[src/rtl/data_out32_ctrl_if.sv]
// Bundle between the data-output controller and its neighbours: upstream block input,
// datapath PDI/st/DO side, and the serialized downstream word stream.
interface data_out32_ctrl_if #(
    parameter int WW     = 32,
    parameter int NWORDS = 8
);
    // Both streams use valid/ready: a transfer happens on a rising edge where valid and ready
    // are both 1; valid, once raised, holds its data stable until that transfer.
    logic                   in_valid;
    logic                   in_ready;
    logic [WW*NWORDS-1:0]   in_data;
    logic [WW*NWORDS-1:0]   PDI;
    logic [2:0]             st;
    logic [WW*NWORDS-1:0]   DO_bus;
    logic [WW-1:0]          dout;
    logic                   dout_valid;
    logic                   dout_ready;
    logic                   dout_last;
    logic                   busy;
    logic [1:0]             state;

    modport master (
        output in_valid, in_data, DO_bus, dout_ready,
        input  in_ready, PDI, st, dout, dout_valid, dout_last, busy, state
    );

    modport slave (
        input  in_valid, in_data, DO_bus, dout_ready,
        output in_ready, PDI, st, dout, dout_valid, dout_last, busy, state
    );
endinterface

[src/rtl/data_out32_ctrl.sv]
// Sequencer/serializer for the 256-bit data-output datapath: holds a block on PDI, walks the
// stage select, captures the eight DO words and streams them out one word per handshake.
module data_out32_ctrl #(
    parameter int WW      = 32,
    parameter int NWORDS  = 8,
    parameter int ST_LAST = 5
) (
    input  logic              CLK,
    input  logic              rst,
    data_out32_ctrl_if.slave  bus
);
    localparam int IW = $clog2(NWORDS);
    localparam logic [2:0]    ST_END   = 3'(ST_LAST);
    localparam logic [IW-1:0] LAST_IDX = IW'(NWORDS - 1);

    localparam logic [1:0] S_IDLE = 2'b00;
    localparam logic [1:0] S_RUN  = 2'b01;
    localparam logic [1:0] S_SEND = 2'b10;

    logic [1:0]           state;
    logic [2:0]           st_q;
    logic [IW-1:0]        idx;
    logic [IW-1:0]        idx_nxt;
    logic [WW*NWORDS-1:0] pdi_q;
    logic [WW-1:0]        words [NWORDS];
    logic [WW-1:0]        dout_q;
    logic                 dout_valid_q;
    logic                 dout_last_q;

    assign idx_nxt = idx + 1'b1;

    always_ff @(posedge CLK) begin
        if (rst) begin
            state        <= S_IDLE;
            st_q         <= '0;
            idx          <= '0;
            pdi_q        <= '0;
            dout_q       <= '0;
            dout_valid_q <= 1'b0;
            dout_last_q  <= 1'b0;
        end else begin
            case (state)
                S_IDLE: begin
                    if (bus.in_valid) begin
                        pdi_q <= bus.in_data;
                        st_q  <= '0;
                        state <= S_RUN;
                    end
                end
                S_RUN: begin
                    if (st_q != ST_END) begin
                        st_q <= st_q + 3'd1;
                    end else begin
                        // Word 0 goes straight to the output register; the rest wait in words[].
                        idx          <= '0;
                        dout_q       <= bus.DO_bus[WW-1:0];
                        dout_valid_q <= 1'b1;
                        dout_last_q  <= (LAST_IDX == '0);
                        state        <= S_SEND;
                    end
                end
                S_SEND: begin
                    if (bus.dout_ready) begin
                        if (idx != LAST_IDX) begin
                            idx         <= idx_nxt;
                            dout_q      <= words[idx_nxt];
                            dout_last_q <= (idx_nxt == LAST_IDX);
                        end else begin
                            dout_valid_q <= 1'b0;
                            dout_last_q  <= 1'b0;
                            st_q         <= '0;
                            state        <= S_IDLE;
                        end
                    end
                end
                default: state <= S_IDLE;
            endcase
        end
    end

    // Capture register has no reset: it is only read after a capture has written it.
    always_ff @(posedge CLK) begin
        if (!rst && state == S_RUN && st_q == ST_END) begin
            for (int i = 0; i < NWORDS; i++) begin
                words[i] <= bus.DO_bus[i*WW +: WW];
            end
        end
    end

    assign bus.in_ready   = (state == S_IDLE);
    assign bus.busy       = (state != S_IDLE);
    assign bus.st         = st_q;
    assign bus.PDI        = pdi_q;
    assign bus.dout       = dout_q;
    assign bus.dout_valid = dout_valid_q;
    assign bus.dout_last  = dout_last_q;
    assign bus.state      = state;
endmodule

[src/flat_wrapper.sv]
// flat-port wrapper written by rule: the top's interface ports become plain ports
module data_out32_ctrl_flat 
#(
    parameter int WW      = 32,
    parameter int NWORDS  = 8,
    parameter int ST_LAST = 5
)
  (CLK, rst, bus_in_valid, bus_in_data, bus_DO_bus, bus_dout_ready, bus_in_ready, bus_PDI, bus_st, bus_dout, bus_dout_valid, bus_dout_last, bus_busy, bus_state);
  data_out32_ctrl_if #(.WW(WW), .NWORDS(NWORDS)) bus_i ();
  input  logic CLK;
  input  logic rst;
  input wire logic [$bits(bus_i.in_valid)-1:0] bus_in_valid;
  input wire logic [$bits(bus_i.in_data)-1:0] bus_in_data;
  input wire logic [$bits(bus_i.DO_bus)-1:0] bus_DO_bus;
  input wire logic [$bits(bus_i.dout_ready)-1:0] bus_dout_ready;
  output wire logic [$bits(bus_i.in_ready)-1:0] bus_in_ready;
  output wire logic [$bits(bus_i.PDI)-1:0] bus_PDI;
  output wire logic [$bits(bus_i.st)-1:0] bus_st;
  output wire logic [$bits(bus_i.dout)-1:0] bus_dout;
  output wire logic [$bits(bus_i.dout_valid)-1:0] bus_dout_valid;
  output wire logic [$bits(bus_i.dout_last)-1:0] bus_dout_last;
  output wire logic [$bits(bus_i.busy)-1:0] bus_busy;
  output wire logic [$bits(bus_i.state)-1:0] bus_state;
  assign bus_i.in_valid = bus_in_valid;
  assign bus_i.in_data = bus_in_data;
  assign bus_i.DO_bus = bus_DO_bus;
  assign bus_i.dout_ready = bus_dout_ready;
  assign bus_in_ready = bus_i.in_ready;
  assign bus_PDI = bus_i.PDI;
  assign bus_st = bus_i.st;
  assign bus_dout = bus_i.dout;
  assign bus_dout_valid = bus_i.dout_valid;
  assign bus_dout_last = bus_i.dout_last;
  assign bus_busy = bus_i.busy;
  assign bus_state = bus_i.state;
  data_out32_ctrl #(.WW(WW), .NWORDS(NWORDS), .ST_LAST(ST_LAST)) u_core (.CLK(CLK), .rst(rst), .bus(bus_i));
endmodule
[config.mk]
export PLATFORM = asap7
export DESIGN_NAME = data_out32_ctrl_flat
export DESIGN_NICKNAME = d
export VERILOG_FILES = /design/src/rtl/data_out32_ctrl_if.sv /design/src/rtl/data_out32_ctrl.sv /design/src/flat_wrapper.sv
export SDC_FILE = /design/constraint.sdc
export NUM_CORES = 1
export LEC_CHECK = 0
export ABC_CLOCK_PERIOD_IN_PS = 210
export BUFFER_PORTS_ARGS = -buffer_cell BUFx2_ASAP7_75t_R
export CAP_MARGIN = 10
export CORE_MARGIN = 2
export CORE_UTILIZATION = 48
export CORNER = BC
export DETAILED_ROUTE_END_ITERATION = 8
export PLACE_DENSITY = 0.87
export SYNTH_ARGS = -nofsm -noshare
export SYNTH_HDL_FRONTEND = slang
export SYNTH_SLANG_ARGS = --single-unit
[constraint.sdc]
# times in ps, capacitances in fF
create_clock -name CLK -period 210 [get_ports CLK]
set_input_delay 42 -clock CLK [delete_from_list [all_inputs] [get_ports CLK]]
set_output_delay 42 -clock CLK [all_outputs]
set_load 3 [all_outputs]
==> flow_summary.toml <==
[floorplan]
core-area_um2 = 706
fp-row-count = 98
die_h_um = 30.8
ios = 813
dieArea_um2 = 946
start_util = 0.487
fp.dieW_um = 30.8

[route]
vias = 38432
wl_per_cell_um = 3.42
m2_length_um = 4090
wl_m3_um = 7890
dr_wl_m4_um = 3340
dr.pass1.iters = 9
via_per_inst = 7.75
wirelength_um = 16900
drc = 0
antenna_left = 0
drt_iter0_drc = 1127

[setup_path]
start_kind = "register"
arrival_ps = 306
ff2ff_path_depth = 9
r2r_start = "u_core.bus.state[1]$_SDFFE_PP0P_"
crit_type = "reg2reg"
rr_endpoint = "u_core.words[5][14]$_DFFE_PP_"
crit_fanout = 27
reg2reg_slack_ps = -29
cp.required_ps = 277
crit_path_end_kind = "register"

[run_status]
violations = "negative setup slack"
status = "complete, but fails checks"

[placed_design]
port_buffers = 812
gp_congestion = 0.612
hpwlAfterDp_um = 8800
placed_area_um2 = 406

[grt]
grt_pass1_wl_um = 19000
grt_max_degree = 67
grt-ovfl-total = 0
grt_pass1_vias = 29625
grt_usage = 0.164

[synthesis]
synthFlopType = "DFFHQNx1"
async_flop_share = 0
avgSynthCellArea_um2 = 0.128
netlist_instances = 2680
ys_warn_count = 1
synth_cell_types = 29
syn-num-nets = 3196
ys_ff_latch = 554
synth_seq_area_share = 0.470
syn_area_um2 = 344

[timing]
slew_headroom = 0.564
final.setup.worst_slack_ps = -28.7
fin_hold_ws_ps = 1.58
hold_violations = 0
finClkSkew_ps = 10.9
worstMarginPinSlew_ps = 139
post-route-period-util = 1.14
rsz0062_at_grt = "yes"
layout_min_cycle_time_ps = 239
fmaxAchievable_mhz = 4190
finalSetupTns_ps = -3967
slew_viol_final = 0
setup_violations = 284

[clock_network]
clockBufferDepth = 3
clk_latency_ps = 85
clk_pin_slew_worst_paths_ps = 19
clock-sinks = 554
cts_root_buf = "BUFx8"
h-tree-depth = 1
cts_tree = "built"
numCtsBuffers = 28

[final_layout]
drive_above_1_share = 0.660
final_cell_area_um2 = 523
diodes = 0
fillers = 2098
synthToLayoutAreaGrowth_pct = 52.0
fin_util = 0.740
multi_input_area_um2 = 148
regArea_um2 = 162
nets = 5206

[hold_path]
holdCritPathClass = "in2reg"
hold_depth = 4
min_to = "u_core.words[5][22]$_DFFE_PP_"
holdCritStartpoint = "bus_DO_bus[182]"

[power]
peakVddDrop_uv = 15600
power_density_nw_per_um2 = 19100
leakagePower_nw = 357

[flow_run]
drv_cap = 0
-- stage by stage --
stage | instances | worst slack (ps) | power [mW]
3_5_place_dp | 3639 | -9.87 | 6.24
2_1_floorplan | 2680 | 4.09 | 5.65
4_1_cts | 4441 | -8.14 | 9.45
5_1_grt | 4956 | -27.7 | 10.1
3_3_place_gp | 3639 | -6.99 | 6.22
6_report | 4956 | -28.7 | 9.98
-- worst max-delay path: stages (launching register included) --
cell and delay [ps]:
DFFHQNx1 42, BUFx3 16, INVx2 5, OR5x2 44
BUFx6f 17, NOR2x2 14, BUFx3 21, BUFx12f 15
AND2x2 23, AO21x1 13
-- registers in the layout (all words and copies together), names as in the netlist --
name / flops
u_core.bus.dout_last: 1
u_core.bus.state: 2
u_core.bus.st: 3
u_core.words: 256
u_core.bus.PDI: 256
u_core.idx: 3
u_core.bus.dout: 32
u_core.bus.dout_valid: 1
-- cell type report --
| class | count | area share |
|---|---|---|
| clock buffer | 42 | 0.0217 |
| clock inverter | 8 | 0.00226 |
| inverter | 426 | 0.0359 |
| multi-input combinational | 1491 | 0.283 |
| sequential | 554 | 0.309 |
| tap | 246 | 0.0137 |
| timing repair buffer | 2189 | 0.334 |
-- metal layers --
layer  up-vias  part of all wire  global-route usage
M7           -           0.00053            0.000888
M6           4           0.00053            0.000322
M5          26             0.094              0.0773
M4        1123              0.20              0.0983
M3        5470              0.47               0.322
M2       19097              0.24               0.308
M1       12712                 -                   -
-- how the worst max path moves through the flow --
stage,start,endpoint,slack [ps]
final,u_core.bus.state[1]$_SDFFE_PP0P_,u_core.words[5][14]$_DFFE_PP_,-29
after CTS,u_core.bus.state[1]$_SDFFE_PP0P_,u_core.words[4][24]$_DFFE_PP_,-8
after detailed placement,u_core.bus.st[1]$_SDFFE_PP0P_,u_core.words[3][25]$_DFFE_PP_,-10
after global routing,u_core.bus.state[1]$_SDFFE_PP0P_,u_core.words[4][27]$_DFFE_PP_,-28
after global placement,u_core.bus.state[0]$_SDFFE_PP0P_,u_core.words[7][23]$_DFFE_PP_,-7
after floorplan,u_core.bus.state[0]$_SDFFE_PP0P_,u_core.words[3][0]$_DFFE_PP_,4
-- cell usage after synthesis, types with 32 or more instances --
library cell  count  area share
DFFHQNx1        554        0.47
INVx1           422       0.054
OA211x2         355        0.12
AO21x1          323       0.082
OR2x2           258       0.066
NAND2x1         164       0.042
BUFx2           149       0.032
NOR2x1          132       0.034
AND2x2          130       0.033
OA21x2           67       0.020
BUFx3            34      0.0087
AO222x2          32       0.016
-- layout by cell type, fill, tap and decap left out, types with 2 or more instances in the layout --
cell type,count
BUFx24,4
DFFHQNx1,552
BUFx2,2002
BUFx3,70
OA211x2,355
BUFx12f,38
OR3x1,4
OR2x2,258
BUFx8,4
BUFx16f,30
AND2x2,100
AOI21x1,5
AO21x1,323
OR4x1,3
NAND2x2,6
INVx3,4
INVx1,420
BUFx4,3
BUFx6f,65
AO222x2,32
AND2x4,30
NOR2x2,6
OAI21x1,4
NAND2x1,158
AND3x1,4
OA21x2,67
NOR2x1,127
INVx2,4
INVx5,2
BUFx4f,13
-- power by group --
group	internal, mW	total [mW]	switching (mW)
Clock	1.55	3.07	1.53
Sequential	4.27	4.44	0.168
Combinational	1.36	2.46	1.11
Total	7.17	9.98	2.80
-- timing repair --
action / in CTS / in global routing
gates resized for setup: 26 / 158
cloned: 2 / 31
setup buffers: 8 / 41
pin swaps: 1 / 43
setup endpoints to repair: 35 / 323
hold buffers: 742 / 447
hold endpoints to repair: 525 / 287
-- kinds of logic (layout without fill, tap and decap cells) --
group           Yosys count  count (layout)  share of synthesized area
flops                   554             554                      0.470
simple gates            702             702                      0.180
buf+inv                 635            2665                      0.107
compound gates          789             789                      0.243
Note: power is estimated with default switching activity, not from simulation.
